`config.mk`:
```
export PLATFORM = ihp-sg13g2
export DESIGN_NAME = fetch_unit
export DESIGN_NICKNAME = d
export VERILOG_FILES = /design/src/rtl/fetch_unit.sv
export SDC_FILE = /design/constraint.sdc
export NUM_CORES = 1
export LEC_CHECK = 0
export BUFFER_PORTS_ARGS = -buffer_cell sg13g2_buf_2
export CAP_MARGIN = 30
export CORE_MARGIN = 35
export CORE_UTILIZATION = 54
export DETAILED_ROUTE_END_ITERATION = 10
export PLACE_DENSITY = 0.84
export SLEW_MARGIN = 5
export SYNTH_ARGS = -nofsm -noshare
export SYNTH_HDL_FRONTEND = slang
export SYNTH_SLANG_ARGS = --single-unit
export TNS_END_PERCENT = 5
```
`constraint.sdc`:
```
create_clock -name clk -period 1.4 [get_ports clk]
set_input_delay 0.14 -clock clk [delete_from_list [all_inputs] [get_ports clk]]
set_output_delay 0.14 -clock clk [all_outputs]
set_load 0.01 [all_outputs]
```
`src/rtl/fetch_unit.sv`:
```
// fetch_unit: walks the PC through instruction memory and assembles one- or
// two-word instructions into the IR, honouring stall and redirect requests.
module fetch_unit #(
  parameter int PC_WIDTH = 20,
  parameter int RESET_PC = 0,
  parameter int IMM_BIT  = 0
) (
  input  logic                clk,
  input  logic                rst,
  input  logic                stall,
  input  logic                redirect_valid,
  input  logic [PC_WIDTH-1:0] redirect_pc,
  output logic [PC_WIDTH-1:0] imem_addr,
  input  logic [15:0]         imem_data,
  output logic                ir_we,
  output logic [15:0]         ir_data,
  output logic [15:0]         imm_data,
  output logic                imm_valid,
  output logic [PC_WIDTH-1:0] inst_pc,
  output logic [PC_WIDTH-1:0] pc
);
  typedef enum logic {FETCH, FETCH_IMM} state_t;
  state_t              state, state_next;
  logic [PC_WIDTH-1:0] pc_next, pending_pc;
  logic [15:0]         pending;
  logic                we_next, capture;
  assign imem_addr = pc;
  always_comb begin
    state_next = state;
    pc_next    = pc;
    we_next    = 1'b0;
    capture    = 1'b0;
    if (redirect_valid) begin
      pc_next    = redirect_pc;
      state_next = FETCH;
    end else if (!stall) begin
      pc_next = pc + PC_WIDTH'(1);
      if (state == FETCH_IMM) begin
        state_next = FETCH;
        we_next    = 1'b1;
      end else if (imem_data[IMM_BIT]) begin
        state_next = FETCH_IMM;
        capture    = 1'b1;
      end else begin
        we_next = 1'b1;
      end
    end
  end
  always_ff @(posedge clk or negedge rst) begin
    if (!rst) begin
      state      <= FETCH;
      pc         <= PC_WIDTH'(RESET_PC);
      pending    <= '0;
      pending_pc <= '0;
      ir_we      <= 1'b0;
      ir_data    <= '0;
      imm_data   <= '0;
      imm_valid  <= 1'b0;
      inst_pc    <= '0;
    end else begin
      state <= state_next;
      pc    <= pc_next;
      ir_we <= we_next;
      if (capture) begin
        pending    <= imem_data;
        pending_pc <= pc;
      end
      if (we_next) begin
        ir_data   <= (state == FETCH_IMM) ? pending : imem_data;
        imm_data  <= (state == FETCH_IMM) ? imem_data : 16'h0;
        imm_valid <= (state == FETCH_IMM);
        inst_pc   <= (state == FETCH_IMM) ? pending_pc : pc;
      end
    end
  end
endmodule

```
* Yosys cells after proc, flatten, opt, wreduce, memory -nomap -nowiden *
Index checks and enable logic that the tools add are counted.

storage, ports and cells
  bits of input ports = 40
  bits in registers = 111
  word-level logic and storage cells = 26

operators by class
  eq/ne operators = 1
  muxes and demuxes = 15
  $add $sub $neg = 1

operators by type and width
  cell                     count
  $mux W20                 3
  $mux W16                 2
  $add A20 B1 Y20 const B  1
  $mux W1                  10
  $ne A2 B1 Y1 const B     1

* Depth between registers and ports, before layout *
Gate-level depths: netlist (run 1).

  depth in word-level cells = 4
  gate-level depth with buffers = 8

* Worst setup path before layout (run 1) *
OpenSTA, ideal clock, no wires.

  kind = flip-flop to flip-flop
  from = register pc[6], in the netlist imem_addr[6]
  to = register pc[19], in the netlist imem_addr[19]
  period minus slack after synthesis = 1,079 ps
  data arrival time = 958 ps
  stages on the path, launching flop included = 7
  data required time = 1,279 ps
  slack = 321 ps
  buffers on the path = 2
  path through = dfrbpq_1 -> and4_1 -> buf_2 -> nand4_1 -> buf_4 -> or4_1 -> nand3_1

between the ends
  longest elaborated chain between the ends = 3

RTL lines
  element                   RTL line  text
  start: declaration        20        output logic [PC_WIDTH-1:0] pc
  start signal: assignment  52        pc <= PC_WIDTH'(RESET_PC);
  start signal: assignment  62        pc <= pc_next;
  $add A20 B1 Y20           37        pc_next = pc + PC_WIDTH'(1);
  $mux W20                  36        end else if (!stall) begin
  $mux W20                  33        if (redirect_valid) begin

Every way passes these cells. The select of a mux whose other input is x is not followed.
A chain may end at the register's enable or synchronous reset.

* Final worst setup path (run 1) *
  from = register pc[5], in the netlist imem_addr[5]
  to = register pc[15], in the netlist imem_addr[15]

Same word-level chain as after synthesis.

==> metrics, run 1 <==
Avg Synthesized Cell Area 18.1 µm²; dpl hpwl 17100 µm; crit end category flip-flop; CP max stage delay 250 ps; Worst VDD drop 0.00503 V; worst reg-to-reg path cell count 6; H-tree Lvls 4; failing checks max-fanout violations; Vias 4386; drt pass-1 iters 4; worst reg2reg startpoint imem_addr[5]; Die Width 202 µm; critical path depth 6; Metal3 WL 9770 µm; max-fanout violation count 1; DR vias/cell 6.07; Tmin final 1240 ps; fmax 808 MHz; Static Leak 428 nW; Critical path buffers and inverters 2; port bufs 133; Critical path origin imem_addr[5]; startpoint types flip-flop; Req. time, crit path 1610 ps; clock tree buffer depth 2; CTS tree built; Hold Path Class in2reg; Top Family by Delay on Critical Path simple AND/OR/NAND/NOR gates; period utilisation layout 88.4%; layout cell share with drive strength beyond 1 21.9%; warnings from Yosys 1; crit-path max FO 7; Die H 202 µm; PwrDens 685 nW/µm²; setup bufs post-CTS 0; worst-margin pin slew 260 ps; largest family of logic cells by synthesized area simple AND/OR/NAND/NOR gates; post-synthesis simple-gate area fraction 15.8%; area grow syn2layout 21.8%; max-slew violations 0; area fraction in compound gates after synthesis 12.1%; Sink Count 111; Setup violations, final 0; tap cells 0; synthesis-stage register bit count 111; Overall Global Routing Usage 6.82%; clock root cell buf_4; DRC 0; Die ar. 40900 µm²; Syn Nets 561; status complete, but fails checks; cts bufs inserted 17; Total Nets Final 763; I/O Pins 134; largest net degree at the start of global routing 17; vias in the first global route 4491; Worst-path clk slew 40 ps; max cap viols 0; initial antenna violation count 0; initial detailed-routing violation count 314; CTS resizes 0; placed insts 673; worst min-delay path startpoint redirect_pc[15]; sequential-to-total area share from yosys stat 57.6%; Fin Setup TNS 0 ps; Setup Skew 2.95 ps; Worst-Skew Late Latency 340 ps; Critical Path AT 1450 ps; synth unique cells 33; core area 17000 µm²; mux cell area share after synthesis 5.19%; starting density of the core 55.6%; top sig layer Metal5; hold violation count in the final report 0; DR WL/cell 29.8 µm; crit path kind reg2reg; Post-synth top flop dfrbpq_1; most frequent CP cell buf_1; Metal4 wire length 547 µm; Post-CTS Hold Buffers 26; critical path cell sequence and4_1, nand4_1, buf_1, buf_1, o21ai_1, nand3_1; Metal2 Routed Length 11200 µm; gate count of the mapped netlist 521; gr ovfl total 0; drt total wl 21500 µm; n_diodes 0; Post-Syn Area 9440 µm²; slowest cell on the critical path dfrbpq_1; Post-Layout Cell Count 722; Rel. slew slack 89.6%; num rows 34; post-route ant nets 0; hold path depth 3; RSZ-0062 raised after global routing no; Routability Congestion 0.572; first-pass GRT wire length 32200 µm; XOR/XNOR Fraction of Synth Area 1.23%
==> Yosys cell counts (3+ instances only) <==
| master | number | share of area, % |
|---|---|---|
| a21oi_1 | 38 | 3.7 |
| mux2_1 | 27 | 5.2 |
| o21ai_1 | 61 | 5.9 |
| a22oi_1 | 20 | 2.3 |
| buf_2 | 7 | 0.67 |
| inv_1 | 24 | 1.4 |
| or4_1 | 6 | 0.92 |
| nand4_1 | 4 | 0.46 |
| dfrbpq_1 | 111 | 58 |
| xnor2_1 | 7 | 1.1 |
| nand3_1 | 16 | 1.5 |
| buf_8 | 3 | 0.75 |
| nor2b_1 | 35 | 3.4 |
| nand2_1 | 62 | 4.8 |
| nand2b_1 | 5 | 0.48 |
| nor3_1 | 10 | 0.96 |
| buf_4 | 14 | 2.2 |
| nor2_1 | 19 | 1.5 |
| buf_1 | 33 | 2.5 |
==> per-layer routing <==
metal,up-vias,GRT usage (%)
Metal1,2251,-
Metal2,2006,16.5
Metal4,2,0.0837
Metal5,-,0
Metal3,127,11.2
==> cell families (layout without fill, tap and decap cells) <==
logic type,after synthesis,after routing
XOR/XNOR,8,8
AND/OR/NAND/NOR,171,171
buffers and inverters,83,284
AO/OA/AOI/OAI,121,121
multiplexers,27,27
flip-flops,111,111
==> sequential cells by signal (all words and copies together), names as in the netlist <==
| register | count |
|---|---|
| imem_addr | 20 |
| imm_data | 16 |
| imm_valid | 1 |
| inst_pc | 20 |
| ir_data | 16 |
| ir_we | 1 |
| pending | 16 |
| pending_pc | 20 |
| state | 1 |
==> tightest hold or removal path, delay by kind of cell <==
kind | cells | cell delay, ps
AO/OA/AOI/OAI | 1 | 60
buffers and inverters | 1 | 50
AND/OR/NAND/NOR | 1 | 50
==> through the flow <==
stage	hold WS, ps	util [%]	cell area [µm²]	setup slack, ps	power, mW
floorplan	237	-	9440	321	5.72
global placement	271	62.4	10600	248	6.23
detailed placement	278	62.4	10600	180	6.29
CTS	0.243	67.3	11400	165	7.92
global route	0.448	67.8	11500	90.3	8.17
finish	27.3	67.8	11500	163	7.87
==> placed cells by master (no fill, tap or decap), types with 2 or more instances in the layout <==
cell type	count
a21oi_1	38
a22oi_1	20
and2_1	2
and4_1	2
buf_1	73
buf_2	136
buf_4	2
buf_8	16
dfrbpq_1	111
dlygate4sd3_1	31
inv_1	25
mux2_1	27
nand2_1	62
nand2b_1	5
nand3_1	16
nand3b_1	2
nand4_1	4
nor2_1	19
nor2b_1	35
nor3_1	10
nor4_1	2
o21ai_1	61
or2_1	2
or4_1	6
xnor2_1	7
==> report_power, final <==
part,internal [mW],switching (mW),total (mW)
registers,4.94,0.220,5.16
logic,0.537,0.585,1.12
clock network,0.865,0.720,1.59
total,6.35,1.52,7.87
==> area by class of cell <==
class,instances,area [µm²]
timing repair buffer,241,2280
clock inverter,1,5.44
inverter,25,138
clock buffer,17,392
sequential,111,5440
multi-input combinational,327,3240
fill,777,5470
==> worst paths after layout <==
kind / endpoint / slack, ps
worst max-delay path: imem_addr[15] / 160
worst min-delay path: imem_addr[15] / 30
worst max register to register: imem_addr[15] / 160
worst min register to register: inst_pc[1] / 290
max in group asynchronous: pending_pc[14] / 890
min in group asynchronous: imem_addr[1] / 60
(Power assumes the default switching activity.)
==> inputs of run 2 (changes only) <==
--- a/config.mk
+++ b/config.mk
@@ -6,4 +6,5 @@
 export NUM_CORES = 1
 export LEC_CHECK = 0
+export ABC_AREA = 1
 export BUFFER_PORTS_ARGS = -buffer_cell sg13g2_buf_2
 export CAP_MARGIN = 30
==> constraint.sdc (replaced) <==
create_clock -name clk -period 1.4 [get_ports clk]
set_input_delay 0.21 -clock clk [delete_from_list [all_inputs] [get_ports clk]]
set_output_delay 0.21 -clock clk [all_outputs]
set_load 0.01 [all_outputs]
==> run 2 against run 1 <==
Effect of this change:
- the flow finishes with violations (max-fanout violations, negative setup slack)
- critical path type unchanged
- register-to-register slack got worse by 370 ps
- synthesized area decreased by 4.2%
- core utilization increased by 0.32 points
- largest power group unchanged
- total power increased by 0.54%
==> metrics, run 2 <==
filler instances 756; Finished Core Util 68.1%; startpoint types flip-flop; status complete, but fails checks; drt total wl 20700 µm; Power Total 7.91 mW; n_diodes 0; Setup Skew 4.40 ps; port bufs 133; gate count of the mapped netlist 509; crit-path max FO 3; sw frac 19.3%; worst-margin pin slew 353 ps; Seq pwr share 65.6%; combinational group share of total power 14.5%; XOR/XNOR Fraction of Synth Area 1.12%; max-fanout violation count 1; Final WS setup -203 ps; DR WL/cell 29.9 µm; warnings from Yosys 1; area fraction in compound gates after synthesis 12.7%; register area 5440 µm²; Req. time, crit path 1620 ps; cts bufs inserted 17; Overall Global Routing Usage 6.90%; gr ovfl total 0; Total Nets Final 735; crit end category flip-flop; Post-Syn Area 9040 µm²; Multi-input gate area 3000 µm²; starting density of the core 56.1%; Worst VDD drop 0.00925 V; layout cell share with drive strength beyond 1 26.2%; Static Leak 394 nW; mux cell area share after synthesis 7.03%; drt pass-1 iters 4; Routability Congestion 0.566; Switching Power 1.53 mW; vias in the first global route 4272; I/O Pins 134; largest net degree at the start of global routing 17; Sink Count 111; Post-synth top flop dfrbpq_1; largest family of logic cells by synthesized area compound AO/OA/AOI/OAI gates; period utilisation layout 114%; Setup violations, final 5; dpl hpwl 17000 µm; core area 16100 µm²; PwrDens 721 nW/µm²; Worst-path clk slew 40 ps; post-synthesis simple-gate area fraction 12.2%; area grow syn2layout 21.3%; fmax 624 MHz; Vias 4152; Die H 199 µm; initial detailed-routing violation count 204; initial antenna violation count 0; CTS tree built; failing checks max-fanout violations, negative setup slack; Internal Pwr Total 6.39 mW; sequential-to-total area share from yosys stat 60.2%; DR vias/cell 5.98; first-pass GRT wire length 30900 µm; H-tree Lvls 4; hold violation count in the final report 0; Critical Path AT 1820 ps; max-slew violations 0; Die ar. 39800 µm²; tap cells 0; Rel. slew slack 85.9%; cell accounting for the most synthesized area dfrbpq_1; Post-CTS Hold Buffers 0; num rows 33; clock root cell buf_4; commonest non-fill, non-tap cell in the layout buf_2; Die Width 199 µm; Worst-Skew Late Latency 340 ps; max cap viols 0; Synth area leaders dfrbpq_1, o21ai_1, nand2_1, mux2_1, buf_1; synthesis-stage register bit count 111; share of the synthesized area in the top cell type 60.2%; Tmin final 1600 ps; most common library cells after synthesis dfrbpq_1, nand2_1, o21ai_1, buf_1, inv_1; synth unique cells 20; RSZ-0062 raised after global routing yes; clock power share 19.9%; post-route ant nets 0; Hold Path Class in2reg; crit path kind reg2reg; Avg Synthesized Cell Area 17.8 µm²; Fin Setup TNS -809 ps; DRC 0; clock tree buffer depth 2; most frequent cells in the layout buf_2, nand2_1, dfrbpq_1; Syn Nets 549; Place WS -174 ps
run 2: power by group through the flow:
stage,logic [mW],registers (mW),clock network [mW]
6_report,1.14,5.19,1.58
5_1_grt,1.28,5.23,1.71
4_1_cts,1.18,5.19,1.61
3_5_place_dp,1.17,5.24,0
3_3_place_gp,1.13,5.21,0
2_1_floorplan,0.479,5.27,0
run 2: kinds of logic after synthesis:
kind of cell              after synthesis
and+or+nand+nor                       141
AOI/OAI and AO/OA                     123
DFF                                   111
buffers and inverters                  92
muxes                                  35
xor gates and xnor gates                7
run 2: worst max-delay path, stage by stage (launching register included):
cell and delay [ps]:
dfrbpq_1 190, nand2_2 70, nor3_2 120, nand4_1 170
nor3_2 120, nand4_1 160, nor3_2 120, nand3_1 150
nor3_2 140, nand2_2 80, nand2_2 40, nand3_1 70
nand2_1 50
run 2: worst paths after layout:
check / start / end / slack (ps) / cells after the start
setup reg to reg: imem_addr[1] / imem_addr[19] / -200 / 12
min in group asynchronous: rst / imm_data[8] / 120 / 1
hold reg to reg: pending_pc[0] / pending_pc[0] / 290 / 2
hold / removal: imem_data[0] / imm_data[0] / 70 / 3
max in group asynchronous: rst / pending[5] / 790 / 3
setup / recovery: imem_addr[1] / imem_addr[19] / -200 / 12
run 2: area by class of cell:
class                      count  share of cell area, %
multi-input combinational    306                   27.3
clock inverter                 1                 0.0496
sequential                   111                   49.6
timing repair buffer         216                   17.2
inverter                      43                   2.25
clock buffer                  17                   3.57
run 2: layer usage:
layer / wire length [µm] / track usage [%] / part of all wire [%] / up-vias
Metal1: - / - / - / 2135
Metal4: 670 / 0.144 / 3.2 / 0
Metal5: 0 / 0 / 0 / -
Metal3: 9300 / 10.9 / 45 / 115
Metal2: 10800 / 17.2 / 52 / 1902
run 2: what timing repair did:
action / in CTS / in global routing
pin swaps: 0 / 1
resized for setup: 2 / 2
setup buffers: 0 / 1
cloned: 0 / 0
setup endpoints to repair: 5 / 8
run 2: per-stage QoR:
step / instance area, µm² / hold slack, ps / std cells
3_3_place_gp: 10600 / 276 / 675
5_1_grt: 11000 / 60.7 / 694
3_5_place_dp: 10600 / 281 / 675
2_1_floorplan: 9040 / 268 / 509
4_1_cts: 11000 / 62.7 / 693
6_report: 11000 / 73.0 / 694
==> inputs of run 3 (changes only) <==
- RECOVER_POWER: unset -> 100
==> run 3 against run 2 <==
Effect of this change:
- the flow still finishes with violations (max-fanout violations, negative setup slack)
- sequential share of layout area rose by 0.68 points
- first-iteration DRC count rose by 2.0%
- flip-flop and latch count unchanged
- via count shrank 0.43%
- core utilization is 0.92 points lower
- sequential power about the same
- total power is 0.96% lower
- worst hold slack hardly changed
- fmax is 0.23% lower
- routed wire length is 0.30% lower
- combinational power decreased by 6%
- critical endpoint is now imem_addr[18]
==> metrics, run 3 (synthesis results as in run 2) <==
Final WS setup -206 ps; commonest non-fill, non-tap cell in the layout buf_1; Place WS -174 ps; layout cell share with drive strength beyond 1 14.4%; top sig layer Metal5; first-pass GRT wire length 30900 µm; failing checks max-fanout violations, negative setup slack; starting density of the core 56.1%; crit path kind reg2reg; Switching Power 1.53 mW; core area 16100 µm²; gr ovfl total 0; Total Nets Final 735; I/O Pins 134; CTS tree built; Worst VDD drop 0.00520 V; Fin Hold WS 72.8 ps; period utilisation layout 115%; Internal Pwr Total 6.31 mW; worst min-delay path startpoint imem_data[0]; post-route ant nets 0; hold violation count in the final report 0; drt pass-1 iters 4; clock tree buffer depth 2; Die ar. 39800 µm²; Overall Global Routing Usage 6.90%; tap cells 0; Metal4 wire length 517 µm; Die H 199 µm; most frequent cells in the layout buf_1, nand2_1, dfrbpq_1; FF-to-FF setup slack -210 ps; Tmin final 1610 ps; startpoint types flip-flop; initial antenna violation count 0; Vias 4134; crit-path max FO 3; sw frac 19.5%; cts bufs inserted 17; Critical Path AT 1830 ps; Post-CTS Hold Buffers 0; port bufs 133; worst-margin pin slew 312 ps; area grow syn2layout 19.7%; initial detailed-routing violation count 208; dpl hpwl 17000 µm; Routability Congestion 0.566; worst reg2reg startpoint imem_addr[1]; Hold Path End imm_data[0]; Sink Count 111; Worst R2R End imem_addr[18]; clock power share 20.2%; Hold Path Class in2reg; slowest cell on the critical path dfrbpq_1; hold path depth 3; status complete, but fails checks; num rows 33; Req. time, crit path 1620 ps; fmax 623 MHz; Rel. slew slack 87.5%; max-fanout violation count 1; H-tree Lvls 4; Metal3 WL 9260 µm; Setup violations, final 5; drt total wl 20700 µm; clock root cell buf_4; critical path cell sequence nand2_2, nor3_2, nand4_1, nor3_2, nand4_1, nor3_2, nand3_1, nor3_2, inv_1, nand2_2, nand3_1, nand2_1; Worst-Skew Late Latency 340 ps; largest net degree at the start of global routing 17; Seq pwr share 66.2%; max cap viols 0; max-slew violations 0; DR vias/cell 5.96; combinational group share of total power 13.7%; CP max stage delay 190 ps; Die Width 199 µm; worst reg-to-reg path cell count 12; vias in the first global route 4272; n_diodes 0; PwrDens 724 nW/µm²; crit end category flip-flop; Static Leak 392 nW; DR WL/cell 29.8 µm; RSZ-0062 raised after global routing yes; Worst-path clk slew 40 ps; most frequent CP cell nor3_2; Setup Skew 3.97 ps; DRC 0; Metal2 Routed Length 10900 µm
## run 3: worst max-delay path by stage
| stage | from | to | slack (ps) | cells after the start |
|---|---|---|---|---|
| floorplan | imem_addr[1] | imem_addr[19] | -410 | 12 |
| global placement | imem_addr[3] | imem_addr[19] | -120 | 12 |
| detailed placement | imem_addr[1] | imem_addr[18] | -170 | 12 |
| CTS | imem_addr[1] | imem_addr[18] | -180 | 12 |
| global route | imem_addr[1] | imem_addr[18] | -340 | 12 |
| finish | imem_addr[1] | imem_addr[18] | -210 | 12 |
## run 3: timing repair
action                                 CTS  global route
pin swaps                                0             1
endpoints found under the hold margin    0             0
setup buffers                            0             1
setup endpoints to repair                5             8
gates resized for setup                  2             2
cloned                                   0             0
## run 3: layout make-up
| type | instances | area, µm² |
|---|---|---|
| Clock buffer | 17 | 392 |
| Multi-Input combinational cell | 306 | 3000 |
| Clock inverter | 1 | 5.44 |
| Timing Repair Buffer | 216 | 1730 |
| Fill cell | 799 | 5290 |
| Sequential cell | 111 | 5440 |
| Inverter | 43 | 247 |
## run 3: metal layers
metal	vias to the layer above	GRT usage [%]
Metal1	2132	-
Metal2	1890	17.2
Metal5	-	0
Metal3	110	10.9
Metal4	2	0.144
## run 3: power groups by stage
stage / Combinational [mW] / Sequential (mW) / Clock, mW
floorplan: 0.479 / 5.27 / 0
global placement: 1.13 / 5.21 / 0
detailed placement: 1.17 / 5.24 / 0
CTS: 1.18 / 5.19 / 1.61
global route: 1.20 / 5.23 / 1.71
finish: 1.07 / 5.19 / 1.58
## run 3: through the flow
step	cell area [µm²]	utilization [%]	power, mW	setup TNS (ps)	std cells
floorplan	9040	-	5.75	-3720	509
global placement	10600	65.5	6.34	-366	675
detailed placement	10600	65.5	6.40	-657	675
CTS	11000	68.0	7.98	-710	693
global route	10800	67.2	8.14	-1740	694
finish	10800	67.2	7.84	-809	694
## run 3: worst max-delay path: cells and delay by family, from the launching register on
kind / cells / cell delay (ps)
buf+inv: 1 / 80
simple gates: 11 / 1200
flops: 1 / 190
